<file path="src/rtl/div_unit_pkg.sv">
// Shared types for the sequential M-extension divider: operand bus, opcodes,
// functional-unit occupancy and divider FSM encoding, plus small operand helpers.
package div_unit_pkg;

    localparam int XLEN = 32;
    parameter int DIV_ITERATIONS = XLEN;

    typedef logic [XLEN-1:0] data_bus_t;

    typedef enum logic [1:0] {
        DIV_  = 2'b00,
        DIVU_ = 2'b01,
        REM_  = 2'b10,
        REMU_ = 2'b11
    } div_ops_e;

    typedef enum logic {
        FREE = 1'b0,
        BUSY = 1'b1
    } fu_state_e;

    typedef enum logic [1:0] {
        IDLE    = 2'b00,
        PREPARE = 2'b01,
        DIVIDE  = 2'b10,
        RESTORE = 2'b11
    } div_fsm_e;

    function automatic logic is_signed_op(input div_ops_e op);
        return (op == DIV_) || (op == REM_);
    endfunction

    function automatic logic is_rem_op(input div_ops_e op);
        return (op == REM_) || (op == REMU_);
    endfunction

    // Two's-complement magnitude; 0x80000000 maps to itself, read as unsigned.
    function automatic data_bus_t abs_val(input data_bus_t x, input logic neg_en);
        return (neg_en && x[XLEN-1]) ? (~x + 32'd1) : x;
    endfunction

endpackage

</file>
<file path="src/rtl/div_unit_if.sv">
// Request/response bundle between the issue stage and the divider.
interface div_unit_if;
    import div_unit_pkg::*;

    logic      valid_i;
    data_bus_t dividend_i;
    data_bus_t divisor_i;
    div_ops_e  operation_i;
    data_bus_t result_o;
    logic      valid_o;
    logic      div_by_zero_o;
    fu_state_e fu_state_o;

    modport master (
        output valid_i, dividend_i, divisor_i, operation_i,
        input  result_o, valid_o, div_by_zero_o, fu_state_o
    );

    modport slave (
        input  valid_i, dividend_i, divisor_i, operation_i,
        output result_o, valid_o, div_by_zero_o, fu_state_o
    );
endinterface

</file>
<file path="src/rtl/div_unit.sv">
// Radix-2 restoring 32-bit divider: one quotient bit per cycle, with a
// single-cycle fast path for divide-by-zero and signed overflow.
module div_unit
    import div_unit_pkg::*;
(
    input  logic       clk_i,
    input  logic       rst_n_i,
    input  logic       clear_i,
    div_unit_if.slave  bus
);

    localparam logic [1:0] S_IDLE    = IDLE;
    localparam logic [1:0] S_PREPARE = PREPARE;
    localparam logic [1:0] S_DIVIDE  = DIVIDE;
    localparam logic [1:0] S_RESTORE = RESTORE;

    logic [1:0]  state_r;
    logic [4:0]  cnt_r;
    logic [32:0] rem_r;
    data_bus_t   quo_r;
    data_bus_t   dividend_r;
    data_bus_t   divisor_r;
    div_ops_e    op_r;
    logic        q_neg_r;
    logic        r_neg_r;
    data_bus_t   result_r;
    logic        valid_r;
    logic        dbz_r;
    fu_state_e   fu_state_r;

    logic [32:0] shift_s;
    logic [33:0] diff_s;
    logic        zero_div_s;
    logic        ovf_s;
    data_bus_t   special_res_s;
    data_bus_t   final_res_s;

    // Trial subtraction; one extra bit so a 33-bit shifted remainder compares correctly against any divisor.
    always_comb begin
        shift_s = {rem_r[31:0], quo_r[XLEN-1]};
        diff_s  = {1'b0, shift_s} - {2'b00, divisor_r};
    end

    // Special-case detection and their architecturally fixed results.
    always_comb begin
        zero_div_s = (bus.divisor_i == 32'h0000_0000);
        ovf_s      = is_signed_op(bus.operation_i)
                     && (bus.dividend_i == 32'h8000_0000)
                     && (bus.divisor_i == 32'hFFFF_FFFF);
        if (zero_div_s) begin
            special_res_s = is_rem_op(bus.operation_i) ? bus.dividend_i : 32'hFFFF_FFFF;
        end else begin
            special_res_s = is_rem_op(bus.operation_i) ? 32'h0000_0000 : 32'h8000_0000;
        end
    end

    // Sign fix-up of the selected magnitude at the end of the iterations.
    always_comb begin
        if (is_rem_op(op_r)) begin
            final_res_s = r_neg_r ? (~rem_r[31:0] + 32'd1) : rem_r[31:0];
        end else begin
            final_res_s = q_neg_r ? (~quo_r + 32'd1) : quo_r;
        end
    end

    // Divider FSM, datapath registers and registered outputs.
    always_ff @(posedge clk_i or negedge rst_n_i) begin
        if (!rst_n_i) begin
            state_r    <= S_IDLE;
            cnt_r      <= 5'd0;
            rem_r      <= 33'd0;
            quo_r      <= 32'd0;
            dividend_r <= 32'd0;
            divisor_r  <= 32'd0;
            op_r       <= DIV_;
            q_neg_r    <= 1'b0;
            r_neg_r    <= 1'b0;
            result_r   <= 32'd0;
            valid_r    <= 1'b0;
            dbz_r      <= 1'b0;
            fu_state_r <= FREE;
        end else if (clear_i) begin
            state_r    <= S_IDLE;
            valid_r    <= 1'b0;
            dbz_r      <= 1'b0;
            fu_state_r <= FREE;
        end else begin
            valid_r <= 1'b0;
            dbz_r   <= 1'b0;
            case (state_r)
                S_IDLE: begin
                    if (bus.valid_i) begin
                        op_r       <= bus.operation_i;
                        dividend_r <= bus.dividend_i;
                        divisor_r  <= bus.divisor_i;
                        if (zero_div_s || ovf_s) begin
                            result_r <= special_res_s;
                            valid_r  <= 1'b1;
                            dbz_r    <= zero_div_s;
                        end else begin
                            state_r    <= S_PREPARE;
                            fu_state_r <= BUSY;
                        end
                    end
                end
                S_PREPARE: begin
                    quo_r     <= abs_val(dividend_r, is_signed_op(op_r));
                    divisor_r <= abs_val(divisor_r, is_signed_op(op_r));
                    rem_r     <= 33'd0;
                    cnt_r     <= 5'd0;
                    q_neg_r   <= is_signed_op(op_r) & (dividend_r[XLEN-1] ^ divisor_r[XLEN-1]);
                    r_neg_r   <= is_signed_op(op_r) & dividend_r[XLEN-1];
                    state_r   <= S_DIVIDE;
                end
                S_DIVIDE: begin
                    if (!diff_s[33]) begin
                        rem_r <= diff_s[32:0];
                        quo_r <= {quo_r[XLEN-2:0], 1'b1};
                    end else begin
                        rem_r <= shift_s;
                        quo_r <= {quo_r[XLEN-2:0], 1'b0};
                    end
                    cnt_r <= cnt_r + 5'd1;
                    if (cnt_r == 5'(DIV_ITERATIONS - 1)) begin
                        state_r <= S_RESTORE;
                    end
                end
                S_RESTORE: begin
                    result_r   <= final_res_s;
                    valid_r    <= 1'b1;
                    state_r    <= S_IDLE;
                    fu_state_r <= FREE;
                end
                default: begin
                    state_r    <= S_IDLE;
                    fu_state_r <= FREE;
                end
            endcase
        end
    end

    assign bus.result_o      = result_r;
    assign bus.valid_o       = valid_r;
    assign bus.div_by_zero_o = dbz_r;
    assign bus.fu_state_o    = fu_state_r;

endmodule
</file>
<file path="src/flat_wrapper.sv">
// flat-port wrapper written by rule: the top's interface ports become plain ports
module div_unit_flat import div_unit_pkg::*;
  (clk_i, rst_n_i, clear_i, bus_valid_i, bus_dividend_i, bus_divisor_i, bus_operation_i, bus_result_o, bus_valid_o, bus_div_by_zero_o, bus_fu_state_o);
  div_unit_if bus_i ();
  input  logic clk_i;
  input  logic rst_n_i;
  input  logic clear_i;
  input wire logic [$bits(bus_i.valid_i)-1:0] bus_valid_i;
  input wire logic [$bits(bus_i.dividend_i)-1:0] bus_dividend_i;
  input wire logic [$bits(bus_i.divisor_i)-1:0] bus_divisor_i;
  input wire logic [$bits(bus_i.operation_i)-1:0] bus_operation_i;
  output wire logic [$bits(bus_i.result_o)-1:0] bus_result_o;
  output wire logic [$bits(bus_i.valid_o)-1:0] bus_valid_o;
  output wire logic [$bits(bus_i.div_by_zero_o)-1:0] bus_div_by_zero_o;
  output wire logic [$bits(bus_i.fu_state_o)-1:0] bus_fu_state_o;
  assign bus_i.valid_i = bus_valid_i;
  assign bus_i.dividend_i = bus_dividend_i;
  assign bus_i.divisor_i = bus_divisor_i;
  assign bus_i.operation_i = bus_operation_i;
  assign bus_result_o = bus_i.result_o;
  assign bus_valid_o = bus_i.valid_o;
  assign bus_div_by_zero_o = bus_i.div_by_zero_o;
  assign bus_fu_state_o = bus_i.fu_state_o;
  div_unit u_core (.clk_i(clk_i), .rst_n_i(rst_n_i), .clear_i(clear_i), .bus(bus_i));
endmodule
</file>
<file path="config.mk">
export PLATFORM = ihp-sg13g2
export DESIGN_NAME = div_unit_flat
export DESIGN_NICKNAME = d
export VERILOG_FILES = /design/src/rtl/div_unit_pkg.sv /design/src/rtl/div_unit_if.sv /design/src/rtl/div_unit.sv /design/src/flat_wrapper.sv
export SDC_FILE = /design/constraint.sdc
export NUM_CORES = 1
export LEC_CHECK = 0
export BUFFER_PORTS_ARGS = -buffer_cell sg13g2_buf_2
export CAP_MARGIN = 10
export CORE_MARGIN = 30
export CORE_UTILIZATION = 30
export CTS_BUF_LIST = sg13g2_buf_8 sg13g2_buf_16
export CTS_CLUSTER_SIZE = 4
export DETAILED_ROUTE_END_ITERATION = 8
export GPL_ROUTABILITY_DRIVEN = 0
export HOLD_SLACK_MARGIN = 0.02
export SLEW_MARGIN = 15
export SYNTH_ARGS = -nofsm -noshare
export SYNTH_HDL_FRONTEND = slang
export SYNTH_SLANG_ARGS = --single-unit
</file>
<file path="constraint.sdc">
create_clock -name clk_i -period 3.9 [get_ports clk_i]
set_input_delay 0.975 -clock clk_i [delete_from_list [all_inputs] [get_ports clk_i]]
set_output_delay 0.975 -clock clk_i [all_outputs]
set_load 0.01 [all_outputs]
</file>
## Yosys cells after proc, flatten, opt, wreduce, memory -nomap -nowiden

Cells that the tools add are included.

- Add/subtract/negate cells: 6
- Equality and inequality tests: 16
- Multiplexer cells: 35
- Bitwise logic cells: 8
- Reduce and logical (&&, ||, !) cells: 24

Operators with widths:

| operator | count |
|---|---|
| $mux 32 | 12 |
| $pmux 32 s2 | 4 |
| $add 32x1->32 const B | 4 |
| $not 32->32 | 4 |
| $eq 32x32->1 const B | 2 |
| $sub 33x32->34 | 1 |
| $logic_not 32->1 | 1 |
| $eq 2x2->1 const B | 6 |
| $mux 1 | 11 |
| $pmux 5 s2 | 1 |
| $reduce_and 3->1 | 3 |
| $mux 2 | 4 |
| $pmux 2 s4 | 1 |
| $reduce_and 4->1 | 2 |
| $logic_not 2->1 | 3 |
| $ne 3x3->1 const B | 2 |
| $reduce_bool 2->1 | 3 |
| $add 5x1->5 const B | 1 |
| $eq 5x5->1 const B | 1 |
| $logic_or 1x1->1 | 5 |
| $logic_and 1x1->1 | 4 |
| $ne 2x1->1 const B | 2 |
| $pmux 1 s2 | 2 |
| $reduce_and 2->1 | 2 |
| other kinds (7) | 8 |

- Bits in registers: 174
- Output and inout port bits: 35
- Logic and storage cells: 102

## Depth between registers and ports, before layout

Gate-level depths: netlist (run 1).

- Word-level depth: 9
- Depth in mapped cells: 20
- Depth with buffers taken out: 12

## Least setup slack after synthesis (run 1)

No wires, ideal clock.

- Kind: input-to-reg
- From: input port bus_dividend_i[11]
- To: register u_core.result_r[2], in the netlist u_core.bus.result_o[2]
- Data arrival time: 2.140 ns
- Slack: 1.641 ns
- Cell stages on the path: 11
- Path buffers: 2
- Cell sequence: inv_1 nand4_1 nor4_1 nand4_1 nor2_1 a21oi_1 nand2b_1 a21o_1 buf_1 buf_1 mux2_1

- Longest elaborated chain between the ends: 6

RTL lines:

| what | line | text |
|---|---|---|
| start: declaration | flat_wrapper.sv:9 | `input wire logic [$bits(bus_i.dividend_i)-1:0] bus_dividend_i;` |
| $eq 32x32->1 | div_unit.sv:48 | `&& (bus.dividend_i == 32'h8000_0000)` |
| $logic_and 1x1->1 | div_unit.sv:48 |  |
| $logic_and 1x1->1 | div_unit.sv:49 | `&& (bus.divisor_i == 32'hFFFF_FFFF);` |
| $logic_or 1x1->1 | div_unit.sv:96 | `if (zero_div_s \|\| ovf_s) begin` |
| $ne 2x1->1 (no source line) | n/a |  |
| $reduce_and 4->1 (no source line) | n/a |  |
| end signal: assignment | div_unit.sv:97 | `result_r <= special_res_s;` |
| end signal: assignment | div_unit.sv:129 | `result_r <= final_res_s;` |
| end: declaration | div_unit.sv:26 | `data_bus_t result_r;` |

Every way passes these cells.
A chain may end at the register's enable or synchronous reset.

## Worst setup path after layout (run 1)

- From: register u_core.rem_r[15]
- To: register u_core.rem_r[0]

- Longest elaborated chain between the ends: 3

RTL lines:

| what | line | text |
|---|---|---|
| start: declaration | div_unit.sv:19 | `logic [32:0] rem_r;` |
| start signal: assignment | div_unit.sv:117 | `rem_r <= diff_s[32:0];` |
| start signal: assignment | div_unit.sv:120 | `rem_r <= shift_s;` |
| $sub 33x32->34 | div_unit.sv:41 | `diff_s = {1'b0, shift_s} - {2'b00, divisor_r};` |
| $mux 32 | div_unit.sv:116 | `if (!diff_s[33]) begin` |
| $pmux 32 s2 | div_unit.sv:90 | `case (state_r)` |

Every way passes these cells.

==> results of run 1 <==
-- flip-flops by register name, summed over array words and instances, names as in the netlist --
name / flops
u_core.cnt_r: 5
u_core.bus.fu_state_o: 1
u_core.bus.result_o: 32
u_core.bus.valid_o: 1
u_core.rem_r: 32
u_core.dividend_r: 32
u_core.bus.div_by_zero_o: 1
u_core.quo_r: 32
u_core.r_neg_r: 1
u_core.q_neg_r: 1
u_core.op_r: 2
u_core.state_r: 2
u_core.divisor_r: 32
-- layer usage --
metal	track usage, %	up-vias	wire, um
Metal4	0.555	10	3180
Metal5	0.0175	-	59
Metal3	10.5	423	26800
Metal2	15.3	5658	28900
Metal1	-	6085	-
-- per-stage QoR --
| step | area, sq um | std cells | util, % |
|---|---|---|---|
| finish | 26000 | 1806 | 33.0 |
| global route | 26000 | 1806 | 33.0 |
| CTS | 26000 | 1806 | 33.0 |
| detailed placement | 23700 | 1743 | 30.1 |
| global placement | 23700 | 1743 | 30.1 |
| floorplan | 23800 | 1727 | - |
-- how the worst min path moves through the flow --
stage / endpoint / slack (ns) / from
detailed placement: u_core.bus.result_o[0]$_DFFE_PN0P_ / 0.28 / u_core.bus.result_o[0]$_DFFE_PN0P_
global route: u_core.bus.result_o[0]$_DFFE_PN0P_ / 0.31 / u_core.bus.result_o[0]$_DFFE_PN0P_
floorplan: u_core.bus.result_o[0]$_DFFE_PN0P_ / 0.29 / u_core.bus.result_o[0]$_DFFE_PN0P_
finish: u_core.bus.result_o[0]$_DFFE_PN0P_ / 0.29 / u_core.bus.result_o[0]$_DFFE_PN0P_
CTS: u_core.bus.result_o[0]$_DFFE_PN0P_ / 0.29 / u_core.bus.result_o[0]$_DFFE_PN0P_
global placement: u_core.bus.result_o[0]$_DFFE_PN0P_ / 0.28 / u_core.bus.result_o[0]$_DFFE_PN0P_
-- worst reg2reg max path: stages (launching register included) --
cell and delay, ns:
dfrbpq_1 0.25, nand2b_1 0.13, nand4_1 0.21, nor4_2 0.18, nand4_1 0.31, nand4_1 0.12, nand3_1 0.25, a221oi_1 0.35
a221oi_1 0.19, buf_1 0.19, buf_1 0.17, nor3_1 0.16, xor2_1 0.14, a22oi_1 0.07, inv_1 0.04
-- power by group --
group / switching, uW / total [uW] / internal (uW)
combinational: 1350 / 2340 / 989
clock: 721 / 2550 / 1830
sequential: 448 / 3540 / 3090
-- layout make-up --
| cell class | instances | area [sq um] |
|---|---|---|
| Timing Repair Buffer | 256 | 2060 |
| Multi-Input combinational cell | 1237 | 12700 |
| Clock inverter | 14 | 76.2 |
| Clock buffer | 49 | 2220 |
| Fill cell | 5165 | 52700 |
| Sequential cell | 174 | 8520 |
| Inverter | 76 | 415 |
-- cell families (layout without fill, tap and decap cells) --
group                     after synthesis  after routing  synth area share, %
DFF                                   174            174                 35.8
and+or+nand+nor                       622            622                 23.5
AOI/OAI and AO/OA                     431            431                 17.9
buffers and inverters                 316            395                 10.9
muxes                                  43             43                 3.28
xor gates and xnor gates              141            141                 8.60
-- cells in the final DEF, fill, tap and decap left out, types with 17 or more instances in the layout --
master	instances
o21ai_1	238
dfrbpq_1	174
nand2_1	165
buf_1	150
buf_2	105
xnor2_1	94
nor2_1	91
inv_1	89
a21oi_1	83
nor3_1	65
nand2b_1	62
a22oi_1	51
nand3_1	49
buf_16	49
xor2_1	47
mux2_1	43
a21o_1	40
nor2b_1	33
nand4_1	29
nor4_1	28
or2_1	19
and2_1	18
a221oi_1	17
==> metrics.cfg, run 1 <==
[run_status]
outcome = finished, violations left
violations = fanout limit

[min_path]
holdPathStages = 2
hold_class = flip-flop to flip-flop

[sta]
min_period_over_period_pct = 74.0
final_max_slew_viol_count = 0
fmax_mhz = 346
hold-worst-slack_ns = 0.293
finalWorstPathRequiredPeriod_ns = 2.89
rsz0062_at_grt = false
timing.final.ws_setup_ns = 1.01
final_hold_viol_count = 0
relSlewSlack_pct = 79.0
setup_violations = 0
tns_ns = 0
skew_ns = 0.0212
worst_slew_pin_slew_ns = 0.526
drv_fanout = 1

[setup_path]
slowest_stage = a221oi_1
path_class = flip-flop to flip-flop
cp.arrival_ns = 3.05
rrSetupSlack_ns = 1.01
critPathCapture = u_core.rem_r[0]$_DFFE_PN0P_
cp_max_fo = 8
critPathRequiredTime_ns = 4.06
reg2reg_depth = 14
worstReg2RegEnd = u_core.rem_r[0]$_DFFE_PN0P_
critical_path.cell_chain = nand2b_1 > nand4_1 > nor4_2 > nand4_1 > nand4_1 > nand3_1 > a221oi_1 > a221oi_1 > buf_1 > buf_1 > nor3_1 > xor2_1 > a22oi_1 > inv_1
crit_path_max_incr_delay_ns = 0.35
crit_buf_inv = 3
r2r_start = u_core.rem_r[15]$_DFFE_PN0P_
critPathLaunch = u_core.rem_r[15]$_DFFE_PN0P_
cp_top_family = simple AND/OR/NAND/NOR gates
crit_top_cell = nand4_1
critPathCaptureType = flip-flop
path_depth = 14
start_kind = flip-flop

[clocking]
ctsHoldBuffers = 0
post_cts_resized = 0
clock-sinks = 174
htree_num_levels = 5
cts_tree = built
cts_made_buffers = 49
clock_path_buffers = 3
cts-root-buf = buf_16
postCtsSetupBuffers = 0
clock_latency_ns = 0.30
clk_pin_slew_worst_paths_ns = 0.02

[placed_design]
pre_cts_ws_ns = 0.836
portBuffers = 104
place_hpwl_mm = 48.3

[logic_synthesis]
post_synth_main_area_contributors = dfrbpq_1, o21ai_1, xnor2_1
ys_top_cells_by_count = o21ai_1, dfrbpq_1, buf_1, nand2_1, xnor2_1
synthesis.nets = 1797
synth_cell_types = 36
synth_top_area_share_pct = 35.8
synth_flop_cell = dfrbpq_1
synth.most_common_cell = o21ai_1
ys_seq_area_share_pct = 35.8
yosysWarnings = 1
synth.cell_area_sq_um = 23800
ys_ff_latch = 174
yosys.area.top_type = dfrbpq_1
syn_inst = 1727
avgSynthCellArea_sq_um = 13.8

[die]
die_w_um = 342
initial_core_util_pct = 30.2
core_sq_um = 78700
n_tap_cell = 0
die_h_um = 342
num_io_pins = 105
die_area_sq_um = 117000
rows = 74

[routing]
routed_via_density = 6.74
dr.pass1.iters = 5
ant_nets = 0
post-route-drc-count = 0
vias = 12176
wirelength_mm = 59.0
post_drt_wl_per_cell_um = 32.7
drt_first_iter_violations = 802

[final_layout]
nNetsFinal = 1864
drive_gt1_share_pct = 9.91
n_antenna_cell = 0
area_delta_synth_final_pct = 9.17

[global_routing]
grt_pass1_vias = 11862
grt_max_degree = 17
grt_pass1_wl_mm = 87.3
grt_overflow_total = 0
antenna_found_initial = 0
grt_usage_pct = 6.44

[power_and_ir_drop]
p_per_area_nw_per_um2 = 325
report.power.total_uw = 8430
peakVddDrop_v = 0.0151
power_leakage_uw = 3.44

[flow_run]
cap_viol_max_count = 0

Power figures use the tool's default switching activity.
==> run 2, diff against run 1 <==
--- a/config.mk
+++ b/config.mk
@@ -5,6 +5,7 @@
 export SDC_FILE = /design/constraint.sdc
 export NUM_CORES = 1
 export LEC_CHECK = 0
+export ABC_AREA = 1
 export BUFFER_PORTS_ARGS = -buffer_cell sg13g2_buf_2
 export CAP_MARGIN = 10
 export CORE_MARGIN = 30
==> constraint.sdc (replaced) <==
create_clock -name clk_i -period 2.81 [get_ports clk_i]
set_input_delay 0.7025 -clock clk_i [delete_from_list [all_inputs] [get_ports clk_i]]
set_output_delay 0.7025 -clock clk_i [all_outputs]
set_load 0.01 [all_outputs]
==> run 2 against run 1 <==
Net effect: the flow finishes with violations (fanout limit, setup timing); clock-buffer cell count unchanged; utilization up 7.5 points; highest routed layer unchanged; non-clock buffer count rose by 495; sequential power increased by 46%; sequential cell count unchanged.
==> metrics.cfg, run 2 <==
[logic_synthesis]
synth.cell_area_sq_um = 22200  ; -6.6%
post_synth_main_area_contributors = dfrbpq_1, o21ai_1, nand2_1
ys_top_cells_by_count = nand2_1, o21ai_1, inv_1, dfrbpq_1, nand3_1
synthesis.nets = 1813  ; +0.89%
ys_seq_area_share_pct = 38.4  ; +2.5 points
avgSynthCellArea_sq_um = 12.7  ; -7.5%
ys_ff_latch = 174  ; unchanged
syn_inst = 1743  ; +0.93%
synth_flop_cell = dfrbpq_1
synth_top_area_share_pct = 38.4  ; +2.5 points
synth.most_common_cell = nand2_1
yosysWarnings = 1  ; unchanged
yosys.area.top_type = dfrbpq_1
synth_cell_types = 32  ; -11%

[clocking]
clock_path_buffers = 3  ; unchanged
cts_made_buffers = 49  ; unchanged
cts-root-buf = buf_8
clock_latency_ns = 0.38  ; +0.08 ns
ctsHoldBuffers = 0  ; unchanged
htree_num_levels = 5  ; unchanged
clk_pin_slew_worst_paths_ns = 0.03  ; about the same
cts_tree = built
clock-sinks = 174  ; unchanged

[sta]
tns_ns = -14.52  ; -14.52 ns
rsz0062_at_grt = true
fmax_mhz = 299  ; -14%
setup_violations = 57  ; +57
final_hold_viol_count = 0  ; unchanged
timing.final.ws_setup_ns = -0.540  ; -1.55 ns
drv_fanout = 1  ; unchanged
relSlewSlack_pct = 77.2  ; -1.8 points
worst_slew_pin_slew_ns = 0.571  ; +0.0442 ns
skew_ns = 0.0137  ; -0.00743 ns
min_period_over_period_pct = 119  ; +45 points
finalWorstPathRequiredPeriod_ns = 3.35  ; +0.464 ns
final_max_slew_viol_count = 0  ; unchanged

[setup_path]
cp_max_fo = 3  ; -5
crit_buf_inv = 32  ; +29
crit_top_cell = buf_1
slowest_stage = dfrbpq_1
cp.arrival_ns = 3.60  ; +0.55 ns
path_class = flip-flop to flip-flop
cp_top_family = buffers and inverters
start_kind = flip-flop
critPathCaptureType = flip-flop
critPathRequiredTime_ns = 3.06  ; -1.00 ns
crit_path_max_incr_delay_ns = 0.18  ; -0.17 ns

[final_layout]
n_antenna_cell = 0  ; unchanged
nNetsFinal = 2520  ; +35%
utilization_pct = 40.5  ; +7.5 points
layout_commonest_cell = buf_1
drive_gt1_share_pct = 18.4  ; +8.4 points
area_delta_synth_final_pct = 32.8
layout_common_cells = buf_1, o21ai_1, nand2_1
fin_cells = 2462  ; +36%

[routing]
wirelength_mm = 65.7  ; +11%
dr.pass1.iters = 5  ; unchanged
ant_nets = 0  ; unchanged
drt_first_iter_violations = 1073  ; +34%
routed_via_density = 6.04  ; -10%
vias = 14881  ; +22%
post-route-drc-count = 0  ; unchanged
post_drt_wl_per_cell_um = 26.7  ; -18%

[global_routing]
grt_max_degree = 17  ; unchanged
grt_pass1_vias = 14758  ; +24%
antenna_found_initial = 0  ; unchanged
grt_pass1_wl_mm = 101  ; +16%
grt_usage_pct = 7.68  ; +1.2 points
grt_overflow_total = 0  ; unchanged

[placed_design]
place_hpwl_mm = 45.2  ; -6.5%
portBuffers = 104  ; unchanged
pre_cts_ws_ns = -0.168  ; -1.00 ns
dp_cells = 2053  ; +18%

[die]
die_h_um = 332  ; -2.8%
die_w_um = 332  ; -2.8%
core_sq_um = 72900  ; -7.3%
num_io_pins = 105  ; unchanged
initial_core_util_pct = 30.5  ; +0.24 points
die_area_sq_um = 110000  ; -5.5%
rows = 71  ; -4.1%
n_tap_cell = 0  ; unchanged

[run_status]
outcome = finished, violations left
violations = fanout limit, setup timing

[power_and_ir_drop]
peakVddDrop_v = 0.0245  ; +63%
power_leakage_uw = 2.88  ; -16%
p_per_area_nw_per_um2 = 485  ; +49%

[flow_run]
cap_viol_max_count = 0  ; unchanged

[min_path]
hold_class = flip-flop to flip-flop

-- run 2: changes by cell type after synthesis, moves of 42 or more --
cell | before | now
nand2_1 | 165 | 282
buf_1 | 169 | 55
nor3_1 | 65 | 5
inv_1 | 75 | 193
mux2_1 | 43 | 1
nand3_1 | 49 | 170
a21oi_1 | 83 | 159
xnor2_1 | 94 | 49
-- run 2: worst reg2reg max path, delay by kind of cell, from the launching register on --
family	cells	stage delay (ns)
AOI/OAI and AO/OA	2	0.20
and+or+nand+nor	9	0.80
DFF	1	0.18
buffers and inverters	32	2.02
-- run 2: stage by stage --
step	area, sq um	total power, uW	hold slack (ns)
final	29500	14300	0.295
after global routing	29500	15200	0.309
after CTS	29200	13600	0.293
after detailed placement	24500	9530	0.285
after global placement	24500	9380	0.279
after floorplan	22300	8170	0.268
-- run 2: layout make-up --
| type | instances | area (sq um) |
|---|---|---|
| fill | 4548 | 43400 |
| multi-input combinational | 1250 | 11900 |
| sequential | 174 | 8540 |
| timing repair buffer | 751 | 6140 |
| clock buffer | 49 | 1500 |
| inverter | 224 | 1330 |
| clock inverter | 14 | 76.2 |
-- run 2: kinds of logic (layout without fill, tap and decap cells) --
kind of cell | Yosys count | after routing | synth area share [%]
DFF | 174 | 174 | 38.4
buffers and inverters | 319 | 1038 | 10.4
muxes | 2 | 2 | 0.171
AOI/OAI and AO/OA | 469 | 469 | 19.8
xor gates and xnor gates | 57 | 57 | 3.72
and+or+nand+nor | 722 | 722 | 27.6
-- run 2: power by group --
part	internal, uW	total, uW	switching, uW
Sequential	4590	5180	594
Combinational	2910	6550	3640
Clock	1710	2580	873
-- run 2: path summary, 6_finish.rpt --
kind / startpoint / to / slack (ns) / depth (start not counted)
worst max-delay path: u_core.quo_r[3]$_DFFE_PN0P_ / u_core.bus.result_o[11]$_DFFE_PN0P_ / -0.54 / 43
worst min-delay path: u_core.bus.result_o[21]$_DFFE_PN0P_ / u_core.bus.result_o[21]$_DFFE_PN0P_ / 0.30 / 2
worst max register to register: u_core.quo_r[3]$_DFFE_PN0P_ / u_core.bus.result_o[11]$_DFFE_PN0P_ / -0.54 / 43
worst min register to register: u_core.bus.result_o[21]$_DFFE_PN0P_ / u_core.bus.result_o[21]$_DFFE_PN0P_ / 0.30 / 2
max in group asynchronous: rst_n_i / u_core.quo_r[4]$_DFFE_PN0P_ / 1.51 / 4
min in group asynchronous: rst_n_i / u_core.rem_r[24]$_DFFE_PN0P_ / 0.76 / 2
-- run 2: what timing repair did --
action / in CTS / in global routing
resized for setup: 59 / 153
setup endpoints to repair: 47 / 73
pin swaps: 44 / 73
setup buffers: 405 / 86
hold endpoints to repair: 0 / 0
-- run 2: per-layer routing --
metal	track usage [%]	wire [um]	vias up
Metal2	18.6	32100	6774
Metal1	-	-	7360
Metal3	11.8	28300	735
Metal5	0	87	-
Metal4	1.10	5120	12
==> run 3, diff against run 2 <==
--- a/config.mk
+++ b/config.mk
@@ -8,6 +8,7 @@
 export ABC_AREA = 1
 export BUFFER_PORTS_ARGS = -buffer_cell sg13g2_buf_2
 export CAP_MARGIN = 10
+export CORE_ASPECT_RATIO = 0.75
 export CORE_MARGIN = 30
 export CORE_UTILIZATION = 30
 export CTS_BUF_LIST = sg13g2_buf_8 sg13g2_buf_16
@@ -15,6 +16,7 @@
 export DETAILED_ROUTE_END_ITERATION = 8
 export GPL_ROUTABILITY_DRIVEN = 0
 export HOLD_SLACK_MARGIN = 0.02
+export RECOVER_POWER = 100
 export SLEW_MARGIN = 15
 export SYNTH_ARGS = -nofsm -noshare
 export SYNTH_HDL_FRONTEND = slang
==> run 3 against run 2 <==
Net effect: the run still ends with fanout limit, setup timing unresolved; sequential share of layout area shrank 0.44 points; highest routed layer unchanged; clock skew shrank 0.0051 ns; utilization grew 0.24 points; critical path type unchanged; sequential power is essentially flat.
==> metrics.cfg, run 3 (synthesis gave the netlist of run 2 again) <==
[min_path]
hold_class = flip-flop to flip-flop

[final_layout]
layout_commonest_cell = buf_1
n_antenna_cell = 0  ; unchanged
fillers = 4635  ; +1.9%
fin_cells = 2437  ; -1.0%
nNetsFinal = 2495  ; -0.99%
drive_gt1_share_pct = 16.2  ; -2.1 points
layout_common_cells = buf_1, o21ai_1, nand2_1
area_delta_synth_final_pct = 34.8

[setup_path]
crit_top_cell = nor2_2
critPathRequiredTime_ns = 2.97  ; -0.09 ns
crit_buf_inv = 11  ; -66%
cp_max_fo = 3  ; unchanged
start_kind = flip-flop
cp.arrival_ns = 3.47  ; -0.13 ns
crit_path_max_incr_delay_ns = 0.20  ; +0.02 ns
cp_top_family = simple AND/OR/NAND/NOR gates
critPathCaptureType = flip-flop
slowest_stage = dfrbpq_2
path_class = flip-flop to flip-flop

[clocking]
ctsHoldBuffers = 0  ; unchanged
cts_made_buffers = 49  ; unchanged
clock-sinks = 174  ; unchanged
clk_pin_slew_worst_paths_ns = 0.02  ; about the same
htree_num_levels = 5  ; unchanged
clock_path_buffers = 3  ; unchanged
cts-root-buf = buf_16
clock_latency_ns = 0.30  ; -0.08 ns
cts_tree = built

[die]
core_sq_um = 73600  ; +0.90%
die_area_sq_um = 111000  ; +0.31%
rows = 62  ; -13%
n_tap_cell = 0  ; unchanged
die_w_um = 374  ; +13%
die_h_um = 296  ; -11%
num_io_pins = 105  ; unchanged
initial_core_util_pct = 30.2  ; -0.27 points

[placed_design]
place_hpwl_mm = 45.1  ; -0.23%
portBuffers = 104  ; unchanged
dp_cells = 2075  ; +1.1%

[global_routing]
grt_pass1_vias = 15127  ; +2.5%
grt_pass1_wl_mm = 104  ; +2.9%
grt_usage_pct = 7.90  ; +0.23 points
grt_overflow_total = 0  ; unchanged
antenna_found_initial = 0  ; unchanged
grt_max_degree = 17  ; unchanged

[sta]
rsz0062_at_grt = true
timing.final.ws_setup_ns = -0.499  ; +0.0409 ns
final_hold_viol_count = 0  ; unchanged
skew_ns = 0.00862  ; -0.00511 ns
relSlewSlack_pct = 81.6  ; +4.3 points
final_max_slew_viol_count = 0  ; unchanged
setup_violations = 59  ; +3.5%
drv_fanout = 1  ; unchanged
min_period_over_period_pct = 118  ; -1.5 points
tns_ns = -17.40  ; -2.88 ns
fmax_mhz = 302  ; +1.2%
finalWorstPathRequiredPeriod_ns = 3.31  ; -0.0409 ns
worst_slew_pin_slew_ns = 0.462  ; -0.109 ns

[routing]
vias = 15063  ; +1.2%
dr.pass1.iters = 5  ; unchanged
post_drt_wl_per_cell_um = 27.0  ; +1.1%
routed_via_density = 6.18  ; +2.3%
drt_first_iter_violations = 982  ; -8.5%
dr_wl_metal4_mm = 5.34  ; +4.2%
routed-wl-metal3_mm = 25.7  ; -9.3%
ant_nets = 0  ; unchanged
highest_layer = Metal5
post-route-drc-count = 0  ; unchanged
wirelength_mm = 65.8  ; +0.12%
wl_metal2_mm = 34.7  ; +7.9%

[power_and_ir_drop]
power_leakage_uw = 2.91  ; +0.99%
p_per_area_nw_per_um2 = 516  ; +6.3%
peakVddDrop_v = 0.0225  ; -8.4%

[flow_run]
cap_viol_max_count = 0  ; unchanged

[run_status]
outcome = finished, violations left
violations = fanout limit, setup timing

[run 3: cell types whose count changed in the layout (fill, tap and decap cells not counted), moves of 11 or more]
cell / previous run / this run
a21oi_1: 124 / 112
buf_8: 49 / 18
buf_16: 20 / 53
a21oi_2: 38 / 50
nand2_1: 211 / 229
buf_2: 131 / 95
nand2_2: 83 / 65
buf_1: 595 / 606
[run 3: final cells by class]
class	count	area, sq um	share of cell area (%)
Clock buffer	49	2220	7.42
Inverter	224	1310	4.38
Clock inverter	14	76.2	0.254
Sequential cell	174	8530	28.5
Multi-Input combinational cell	1250	11900	39.7
Timing Repair Buffer	726	5910	19.7
[run 3: stage by stage]
stage               hold slack, ns  area, sq um  setup WS, ns  total power [uW]  util [%]
floorplan                    0.268        22300       -0.0956              8170         -
CTS                          0.295        30600        -0.144             15300      41.6
global route                 0.304        30000        -0.762             16500      40.7
finish                       0.291        30000        -0.499             15400      40.7
global placement             0.281        24800       -0.0696              9450      33.7
detailed placement           0.288        24800        -0.203              9590      33.7
[run 3: path summary, 6_finish.rpt]
| kind | from | endpoint | slack (ns) | depth (start not counted) |
|---|---|---|---|---|
| setup reg to reg | u_core.rem_r[0]$_DFFE_PN0P_ | u_core.bus.result_o[31]$_DFFE_PN0P_ | -0.50 | 37 |
| hold reg to reg | u_core.bus.result_o[2]$_DFFE_PN0P_ | u_core.bus.result_o[2]$_DFFE_PN0P_ | 0.29 | 2 |
| hold / removal | u_core.bus.result_o[2]$_DFFE_PN0P_ | u_core.bus.result_o[2]$_DFFE_PN0P_ | 0.29 | 2 |
| max in group asynchronous | rst_n_i | u_core.bus.result_o[8]$_DFFE_PN0P_ | 1.11 | 5 |
| setup / recovery | u_core.rem_r[0]$_DFFE_PN0P_ | u_core.bus.result_o[31]$_DFFE_PN0P_ | -0.50 | 37 |
| min in group asynchronous | rst_n_i | u_core.dividend_r[26]$_DFFE_PN0P_ | 0.88 | 2 |
[run 3: repair_timing]
| action | 4_1_cts | 5_1_grt |
|---|---|---|
| setup buffers | 412 | 59 |
| gates resized for setup | 103 | 103 |
| pin swaps | 69 | 91 |
| setup endpoints to repair | 47 | 75 |
[run 3: tightest hold or removal path, delay by kind of cell, from the launching register on]
kind	cells	cell delay, ns
compound gates	1	0.04
flops	1	0.17
simple gates	1	0.04
[run 3: power by group]
group	internal (uW)	switching, uW
sequential	4590	583
clock	2540	1040
combinational	3000	3690
total	10100	5310
[run 3: metal layers]
layer / GRT usage (%) / up-vias
Metal5: 0 / -
Metal4: 1.27 / 8
Metal3: 11.0 / 747
Metal2: 20.3 / 7015
Metal1: - / 7293
